===== src/rtl/usb_ep_pkg.sv =====
// Shared definitions for the USB IN endpoints: FSM encoding and bus limits.
package usb_ep_pkg;

    localparam int USB_FS_MAX_PKT = 64;

    typedef enum logic [2:0] {
        ST_IDLE     = 3'd0,
        ST_REQ      = 3'd1,
        ST_FILL     = 3'd2,
        ST_DONE     = 3'd3,
        ST_WAIT_ACK = 3'd4
    } ep_state_e;

endpackage


===== src/rtl/usb_sync_fifo.sv =====
// Single-clock first-word-fall-through FIFO with synchronous clear.
// The head is presented combinationally; an empty FIFO shows zero.
module usb_sync_fifo #(
    parameter int WIDTH = 8,
    parameter int DEPTH = 64
) (
    input  logic                       clk,
    input  logic                       rst_n,
    input  logic                       clr,
    input  logic                       push,
    input  logic [WIDTH-1:0]           wdata,
    input  logic                       pop,
    output logic [WIDTH-1:0]           rdata,
    output logic                       full,
    output logic                       empty,
    output logic [$clog2(DEPTH+1)-1:0] level
);
    localparam int AW = $clog2(DEPTH);
    localparam int LW = $clog2(DEPTH+1);

    logic [WIDTH-1:0] mem [DEPTH];
    logic [AW-1:0]    wr_ptr;
    logic [AW-1:0]    rd_ptr;
    logic             do_push;
    logic             do_pop;

    assign full    = (level == LW'(DEPTH));
    assign empty   = (level == '0);
    assign do_push = push && !full;
    assign do_pop  = pop && !empty;
    assign rdata   = empty ? '0 : mem[rd_ptr];

    // Storage array; contents are don't-care until written, so no reset.
    always_ff @(posedge clk) begin
        if (do_push && !clr)
            mem[wr_ptr] <= wdata;
    end

    // Pointers and occupancy; DEPTH is a power of two so pointers wrap naturally.
    always_ff @(posedge clk or negedge rst_n) begin
        if (!rst_n) begin
            wr_ptr <= '0;
            rd_ptr <= '0;
            level  <= '0;
        end else if (clr) begin
            wr_ptr <= '0;
            rd_ptr <= '0;
            level  <= '0;
        end else begin
            if (do_push) wr_ptr <= wr_ptr + AW'(1);
            if (do_pop)  rd_ptr <= rd_ptr + AW'(1);
            case ({do_push, do_pop})
                2'b10:   level <= level + LW'(1);
                2'b01:   level <= level - LW'(1);
                default: level <= level;
            endcase
        end
    end

endmodule


===== src/rtl/usb_uart_in_ep_pkt.sv =====
// Bulk IN endpoint packetiser: buffers fabric bytes and hands them to the
// PE IN arbiter as packets of up to MAX_PKT bytes. Partial packets go out
// after an idle timeout; a transfer ending on a full packet gets a ZLP.
module usb_uart_in_ep_pkt
    import usb_ep_pkg::*;
#(
    parameter int FIFO_DEPTH   = 64,
    parameter int MAX_PKT      = USB_FS_MAX_PKT,
    parameter int FLUSH_CYCLES = 4800
) (
    input  logic                            clk,
    input  logic                            reset,
    input  logic                            usb_reset,
    input  logic [7:0]                      uart_in_data,
    input  logic                            uart_in_valid,
    output logic                            uart_in_ready,
    output logic                            in_ep_req,
    input  logic                            in_ep_grant,
    input  logic                            in_ep_data_free,
    output logic                            in_ep_data_put,
    output logic [7:0]                      in_ep_data,
    output logic                            in_ep_data_done,
    output logic                            in_ep_stall,
    input  logic                            in_ep_acked,
    output logic [$clog2(FIFO_DEPTH+1)-1:0] fifo_level
);
    localparam int LW = $clog2(FIFO_DEPTH+1);
    localparam int PW = $clog2(MAX_PKT+1);
    localparam int TW = $clog2(FLUSH_CYCLES);
    localparam logic [LW-1:0] MAX_L = LW'(MAX_PKT);
    localparam logic [PW-1:0] MAX_P = PW'(MAX_PKT);

    ep_state_e      state;
    logic [PW-1:0]  len;
    logic [PW-1:0]  sent;
    logic [TW-1:0]  timer;
    logic           zlp_pending;
    logic           req_q;
    logic           done_q;
    logic           full;
    logic           empty;
    logic           push;
    logic           expired;
    logic           start;
    logic [PW-1:0]  start_len;

    assign uart_in_ready   = reset && !full && !usb_reset;
    assign push            = uart_in_valid && uart_in_ready;
    assign in_ep_req       = req_q;
    assign in_ep_data_done = done_q;
    assign in_ep_stall     = 1'b0;
    assign in_ep_data_put  = (state == ST_FILL) && !usb_reset && in_ep_grant &&
                             in_ep_data_free && (sent < len);

    assign expired   = (timer == TW'(FLUSH_CYCLES - 1));
    // A full packet goes immediately; a partial one or a ZLP waits for idle.
    assign start     = (fifo_level >= MAX_L) || (expired && (!empty || zlp_pending));
    assign start_len = (fifo_level >= MAX_L) ? MAX_P : PW'(fifo_level);

    usb_sync_fifo #(
        .WIDTH (8),
        .DEPTH (FIFO_DEPTH)
    ) u_fifo (
        .clk   (clk),
        .rst_n (reset),
        .clr   (usb_reset),
        .push  (push),
        .wdata (uart_in_data),
        .pop   (in_ep_data_put),
        .rdata (in_ep_data),
        .full  (full),
        .empty (empty),
        .level (fifo_level)
    );

    // Idle timer: restarts on input activity or host ack, saturates at expiry.
    always_ff @(posedge clk or negedge reset) begin
        if (!reset)
            timer <= '0;
        else if (usb_reset || push || in_ep_acked)
            timer <= '0;
        else if (!expired)
            timer <= timer + TW'(1);
    end

    // Packet FSM with registered request and done strobes.
    always_ff @(posedge clk or negedge reset) begin
        if (!reset) begin
            state       <= ST_IDLE;
            len         <= '0;
            sent        <= '0;
            zlp_pending <= 1'b0;
            req_q       <= 1'b0;
            done_q      <= 1'b0;
        end else if (usb_reset) begin
            state       <= ST_IDLE;
            len         <= '0;
            sent        <= '0;
            zlp_pending <= 1'b0;
            req_q       <= 1'b0;
            done_q      <= 1'b0;
        end else begin
            case (state)
                ST_IDLE: begin
                    if (start) begin
                        state <= ST_REQ;
                        len   <= start_len;
                        sent  <= '0;
                        req_q <= 1'b1;
                    end
                end
                ST_REQ: begin
                    if (in_ep_grant) begin
                        if (len != '0) begin
                            state <= ST_FILL;
                        end else begin
                            state  <= ST_DONE;
                            done_q <= 1'b1;
                        end
                    end
                end
                ST_FILL: begin
                    if (in_ep_data_put) begin
                        sent <= sent + PW'(1);
                        if (sent == len - PW'(1)) begin
                            state  <= ST_DONE;
                            done_q <= 1'b1;
                        end
                    end
                end
                ST_DONE: begin
                    done_q <= 1'b0;
                    state  <= ST_WAIT_ACK;
                end
                ST_WAIT_ACK: begin
                    if (in_ep_acked) begin
                        // Only a full-length packet leaves the transfer open.
                        zlp_pending <= (len == MAX_P);
                        req_q       <= 1'b0;
                        state       <= ST_IDLE;
                    end
                end
                default: state <= ST_IDLE;
            endcase
        end
    end

endmodule


===== config.mk =====
export PLATFORM = ihp-sg13g2
export DESIGN_NAME = usb_uart_in_ep_pkt
export DESIGN_NICKNAME = d
export VERILOG_FILES = /design/src/rtl/usb_ep_pkg.sv /design/src/rtl/usb_sync_fifo.sv /design/src/rtl/usb_uart_in_ep_pkt.sv
export SDC_FILE = /design/constraint.sdc
export NUM_CORES = 1
export LEC_CHECK = 0
export BUFFER_PORTS_ARGS = -buffer_cell sg13g2_buf_2
export CORE_MARGIN = 25
export CORE_UTILIZATION = 60
export DETAILED_ROUTE_END_ITERATION = 12
export GPL_TIMING_DRIVEN = 0
export PLACE_DENSITY_LB_ADDON = 0.2
export SYNTH_ARGS = -nofsm -noshare
export SYNTH_HDL_FRONTEND = slang
export SYNTH_SLANG_ARGS = --single-unit

===== constraint.sdc =====
create_clock -name clk -period 2.23 [get_ports clk]
set_clock_uncertainty 0.15 [all_clocks]
set_input_delay 0.669 -clock clk [delete_from_list [all_inputs] [get_ports clk]]
set_output_delay 0.669 -clock clk [all_outputs]
set_load 0.05 [all_outputs]

==> impl_metrics.tcl, run 1 <==
set metrics [dict create \
    status "finished with violations" \
    violations "max-fanout violations, negative setup slack" \
    layout.cells.non_filler 2763 \
    leakage_uw 1.86 \
    area_delta_synth_final_pct 23.3 \
    rsz0062_at_grt "true" \
    taps 0 \
    slew_headroom 0.855 \
    cpMaxStageDelayCell "mux4_1" \
    grt_first_pass_wirelength_mm 171 \
    syn_inst 1946 \
    vias 18513 \
    coreArea_um2 82900 \
    dp.cells 2603 \
    cts_sinks 564 \
    viasPerCell 6.70 \
    grt.total_usage 0.135 \
    mostFrequentLayoutCell "dfrbpq_1" \
    seq_area_frac_synth 0.550 \
    worstSetupStartpointType "flop" \
    ctsHoldBuffers 0 \
    crit_fanout 8 \
    setup_viol 8 \
    cts_root_buf "buf_16" \
    clkSlewWorstSetupHoldPaths_ns 0.02 \
    critical_path.top_delay_family "buffers and inverters" \
    cp.arrival_ns 2.10 \
    synth_area_um2 50200 \
    slowest_delay_ns 0.28 \
    ant_nets 0 \
    yosys_warnings 1 \
    r2r_setup_slack_ns 0.13 \
    min_period_over_period 1.31 \
    crit_required_ns 1.41 \
    nNetsFinal 2770 \
    path_cells "buf_8 -> buf_16 -> buf_16 -> buf_16 -> buf_8 -> buf_16 -> mux4_1 -> a21oi_2 -> mux4_1 -> o21ai_1 -> buf_4" \
    die_x_um 339 \
    whs_ns 0.159 \
    power_density_nw_per_um2 390 \
    grt_pass1_vias 18732 \
    avgSynthCellArea_um2 25.8 \
    cts_tree "done" \
    initial_core_util 0.606 \
    dr.pass1.iters 5 \
    drtIter0Drc 1611 \
    hp-class "flop to flop" \
    worstMarginPinSlew_ns 0.364 \
    drv_cap 0 \
    final_cell_mix "dfrbpq_1 (559), mux2_1 (537), tiehi (512)" \
    power_uw 24200 \
    fillCellCount 3003 \
    overflow 0 \
    portBuffers 24 \
    avgRoutedWirePerCell_um 44.1 \
    grt_antenna_before_repair 0 \
    die_area_um2 115000 \
    num_rows 76 \
    cts_buffers 88 \
    hpwlAfterDp_mm 88.8 \
    h-tree-depth 4 \
    ys_ff_latch 564 \
    drt_drc_violations_left 0 \
    dr_wl_metal4_mm 7.20 \
    cp-end-kind "output port" \
    routed_wl_mm 122 \
    fin_crit_ns 2.92 \
    wl_metal3_mm 52.2 \
    fmax_mhz 343 \
    place.gp.congestion 0.490 \
    cp_num_buf_inv 7 \
    finalMaxSlewViolations 0 \
    cts_max_path_buffers 3 \
    top_layer "Metal5" \
    grt_max_degree 17 \
    antenna_cells 0 \
    critical_path_class "flop to output port" \
    hold_viol_final 0 \
    wl_metal2_mm 62.2 \
    irDropWorstVdd_v 0.00547 \
    synth_ff_type "dfrbpq_1" \
    io_pins 35 \
    synth.distinct_cells 40 \
    path_common_cell "buf_16" \
    seq_area_um2 27600 \
    drv_fanout 1 \
    clock_latency_ns 0.33 \
    drive_above_1_share 0.148 \
    die_h_um 339 \
    multi_input_area_um2 19800 \
    worst_slack_ns -0.688 \
]
area by class of cell:
| type | count | share of cell area |
|---|---|---|
| sequential | 564 | 0.446 |
| multi-input combinational | 1123 | 0.320 |
| clock buffer | 97 | 0.0711 |
| tie | 513 | 0.0601 |
| buffer | 231 | 0.0526 |
| timing repair buffer | 213 | 0.0479 |
| inverter | 21 | 0.00205 |
| clock inverter | 1 | 0.000176 |
worst register-to-register path, stage by stage, from the launching register on:
cell	delay, ns
dfrbpq_2	0.19
buf_8	0.07
buf_8	0.07
nor2b_2	0.11
nand4_1	0.14
buf_1	0.11
nor2_2	0.07
buf_1	0.08
buf_1	0.06
buf_1	0.14
and3_1	0.17
buf_8	0.08
buf_2	0.16
mux2_1	0.22
mux2_1	0.15
per-stage QoR:
stage	setup WS (ns)	util	area, um2	TNS [ns]
final	-0.688	0.747	61900	-4.81
after global routing	-0.770	0.747	61900	-5.78
after CTS	-0.708	0.744	61700	-5.48
after detailed placement	-2.08	0.664	55100	-414.09
after global placement	-0.715	0.654	54200	-324.81
after floorplan	0.00228	-	54000	0
final timing paths:
path                       depth (start not counted)                           end                         start
setup reg to reg                                  14   u_fifo.level[3]$_DFFE_PN0P_          state[1]$_DFFE_PN0P_
min in group asynchronous                          1  u_fifo.wr_ptr[0]$_DFFE_PN0P_                         reset
hold reg to reg                                    1           sent[0]$_DFFE_PN0P_           sent[0]$_DFFE_PN0P_
hold / removal                                     1           sent[0]$_DFFE_PN0P_           sent[0]$_DFFE_PN0P_
max in group asynchronous                          5          timer[2]$_DFFE_PN0P_                         reset
setup / recovery                                  11                 in_ep_data[3]  u_fifo.rd_ptr[2]$_DFFE_PN0P_
logic make-up after synthesis:
| kind of cell | count (synthesis) | share of synthesized area |
|---|---|---|
| flops | 564 | 0.550 |
| simple gates | 315 | 0.0567 |
| mux | 691 | 0.311 |
| other cells | 2 | 0.000289 |
| compound gates | 97 | 0.0185 |
| xor+xnor | 20 | 0.00578 |
| buf+inv | 257 | 0.0575 |
cells in the mapped netlist (5+ instances only):
library cell  count  area [um2]
nor2_1           63         457
a21oi_1          37         336
nor2b_1          28         254
buf_4            80        1160
nor3_1           10        90.7
mux2_1          537        9740
o21ai_1          47         426
mux4_1          154        5870
nor3_2            6        98.0
nor2_2            5        54.4
nand2_1          78         566
buf_2            54         490
xor2_1           11         160
nand3b_1          6        76.2
nand2b_1         25         227
and3_1            6        76.2
nand2_2          17         185
nand4_1          12         131
dfrbpq_1        564       27600
nand3_1          19         172
buf_1            79         573
xnor2_1           9         131
buf_8            23         543
inv_1            20         109
and2_1           21         191
sequential cells by signal, summed over array words and instances (netlist names):
signal / count
in_ep_data_done: 1
in_ep_req: 1
len: 7
sent: 7
state: 3
timer: 13
u_fifo.level: 7
u_fifo.mem: 512
u_fifo.rd_ptr: 6
u_fifo.wr_ptr: 6
zlp_pending: 1
layer usage:
| layer | global-route usage | vias up |
|---|---|---|
| Metal1 | - | 8712 |
| Metal3 | 0.208 | 700 |
| Metal5 | 0.000647 | - |
| Metal2 | 0.333 | 9077 |
| Metal4 | 0.0117 | 24 |
report_power, final:
group          internal (uW)  switching [uW]  total (uW)
clock                   6320            3160        9480
sequential             13900            41.2       13900
combinational            280             506         786
what timing repair did:
action                                  in CTS  in global routing
pin swaps                                   20                 15
resized for setup                          240                 36
cloned                                       0                  0
setup buffers                               56                 23
endpoints found under the setup margin     547                 37
Note: power is estimated with default switching activity, not from simulation.
==> inputs of run 2 (changes only) <==
--- a/config.mk
+++ b/config.mk
@@ -6,11 +6,13 @@
 export NUM_CORES = 1
 export LEC_CHECK = 0
 export BUFFER_PORTS_ARGS = -buffer_cell sg13g2_buf_2
+export CORE_ASPECT_RATIO = 0.7
 export CORE_MARGIN = 25
 export CORE_UTILIZATION = 60
 export DETAILED_ROUTE_END_ITERATION = 12
 export GPL_TIMING_DRIVEN = 0
 export PLACE_DENSITY_LB_ADDON = 0.2
+export SETUP_SLACK_MARGIN = 0.1
 export SYNTH_ARGS = -nofsm -noshare
 export SYNTH_HDL_FRONTEND = slang
 export SYNTH_SLANG_ARGS = --single-unit
==> impl_metrics.tcl, run 2 (synthesized netlist as in run 1, its figures left out) <==
set metrics [dict create \
    cts_max_path_buffers 3 \
    taps 0 \
    worstMarginPinSlew_ns 0.444 \
    drive_above_1_share 0.154 \
    portBuffers 24 \
    setup_tns_ns -4.30 \
    worst_slack_ns -0.579 \
    irDropWorstVdd_v 0.0192 \
    num_rows 63 \
    nNetsFinal 2772 \
    mostFrequentLayoutCell "dfrbpq_1" \
    multi_input_area_um2 19800 \
    largestRegisters "u_fifo.mem x512, timer x13" \
    final_cell_mix "dfrbpq_1 (555), mux2_1 (536), tiehi (512)" \
    drtIter0Drc 1475 \
    vias 18334 \
    place.gp.congestion 0.478 \
    hold_viol_final 0 \
    overflow 0 \
    leakage_uw 1.80 \
    routed_wl_mm 123 \
    grt.total_usage 0.135 \
    hp-class "flop to flop" \
    drv_cap 0 \
    power_density_nw_per_um2 388 \
    h-tree-depth 4 \
    clock_latency_ns 0.33 \
    coreArea_um2 82200 \
    crit_fanout 8 \
    cp.arrival_ns 1.99 \
    seq_area_um2 27600 \
    grt_antenna_before_repair 0 \
    avgRoutedWirePerCell_um 44.3 \
    grt_pass1_vias 18936 \
    fin_crit_ns 2.81 \
    initial_core_util 0.611 \
    drv_fanout 1 \
    min_period_over_period 1.26 \
    die_area_um2 116000 \
    dr.pass1.iters 5 \
    largest_reg_flops 512 \
    cts_tree "done" \
    drt_drc_violations_left 0 \
    post-route-util 0.759 \
    rsz0062_at_grt "true" \
    viasPerCell 6.63 \
    die_x_um 396 \
    place_ws_ns -2.02 \
    grt_max_degree 17 \
    regMostFlops "u_fifo.mem" \
    cts_root_buf "buf_16" \
    setup_viol 9 \
    cts_sinks 564 \
    hpwlAfterDp_mm 90.1 \
    finalMaxSlewViolations 0 \
    io_pins 35 \
    crit_required_ns 1.41 \
    grt_first_pass_wirelength_mm 170 \
    status "finished with violations" \
    ant_nets 0 \
    slew_headroom 0.823 \
    antenna_cells 0 \
    fmax_mhz 356 \
    critical_path_class "flop to output port" \
    worstSetupStartpointType "flop" \
    die_h_um 292 \
    fillCellCount 2927 \
    cts_buffers 88 \
    violations "max-fanout violations, negative setup slack" \
    area_delta_synth_final_pct 24.3 \
    cp-end-kind "output port" \
    clkSlewWorstSetupHoldPaths_ns 0.03 \
]
## run 2: cell count changes in the layout (fill, tap and decap cells not counted), moves of 2 or more
cell,delta
buf_4,+5
a21oi_1,+2
nor2b_1,+3
nor2b_2,-3
dfrbpq_1,-4
nand2_1,-5
dfrbpq_2,+4
nand2_2,+5
buf_2,-5
buf_1,-10
buf_16,+12
a21oi_2,-2
## run 2: worst max-delay path, stage by stage (launching register included)
cell and delay [ns]:
dfrbpq_1 0.16, buf_1 0.12, inv_1 0.10, buf_4 0.21, buf_2 0.16, buf_2 0.20
mux4_1 0.27, nand2_1 0.05, o21ai_1 0.07, a21o_2 0.19, buf_8 0.11
## run 2: cell type report
class	instances	share of cell area
clock buffers	97	0.0705
plain buffers	236	0.0565
multi-input cells	1123	0.317
clock inverters	1	0.000174
tie cells	513	0.0597
flip-flops and latches	564	0.443
inverters	21	0.00201
repair buffers	210	0.0513
## run 2: layer usage
layer | track usage | up-vias | wire [um] | part of all wire
Metal2 | 0.290 | 8863 | 56200 | 0.46
Metal1 | - | 8732 | - | -
Metal3 | 0.245 | 682 | 60400 | 0.49
Metal4 | 0.00534 | 57 | 5160 | 0.042
Metal5 | 0.00183 | - | 835 | 0.0068
## run 2: power breakdown
part | internal [uW] | switching [uW]
logic | 292 | 523
clock network | 6320 | 3170
registers | 13900 | 43.1
total | 20500 | 3730
## run 2: path summary, 6_finish.rpt
| path | from | end | slack [ns] | depth (start not counted) |
|---|---|---|---|---|
| worst min register to register | u_fifo.mem[51][2]$_DFFE_PP_ | u_fifo.mem[51][2]$_DFFE_PP_ | 0.16 | 1 |
| max in group asynchronous | reset | len[5]$_DFFE_PN0P_ | 0.59 | 5 |
| worst min-delay path | u_fifo.mem[51][2]$_DFFE_PP_ | u_fifo.mem[51][2]$_DFFE_PP_ | 0.16 | 1 |
| worst max register to register | u_fifo.level[0]$_DFFE_PN0P_ | u_fifo.mem[63][5]$_DFFE_PP_ | 0.13 | 14 |
| worst max-delay path | u_fifo.rd_ptr[4]$_DFFE_PN0P_ | in_ep_data[0] | -0.58 | 10 |
| min in group asynchronous | reset | u_fifo.wr_ptr[5]$_DFFE_PN0P_ | 0.38 | 1 |
## run 2: per-stage QoR
step	hold WS, ns	power, uW	std cells	cell area (um2)
floorplan	0.129	14500	2457	54200
global placement	0.146	14700	2481	54400
detailed placement	0.159	14700	2603	55300
CTS	0.167	24100	2745	62000
global route	0.173	24600	2765	62400
finish	0.165	24200	2765	62400
## run 2: what timing repair did
| item | in CTS | in global routing |
|---|---|---|
| hold buffers | 0 | 0 |
| resized for setup | 232 | 30 |
| setup buffers | 45 | 20 |
| pin swaps | 11 | 9 |
| endpoints found under the setup margin | 553 | 366 |
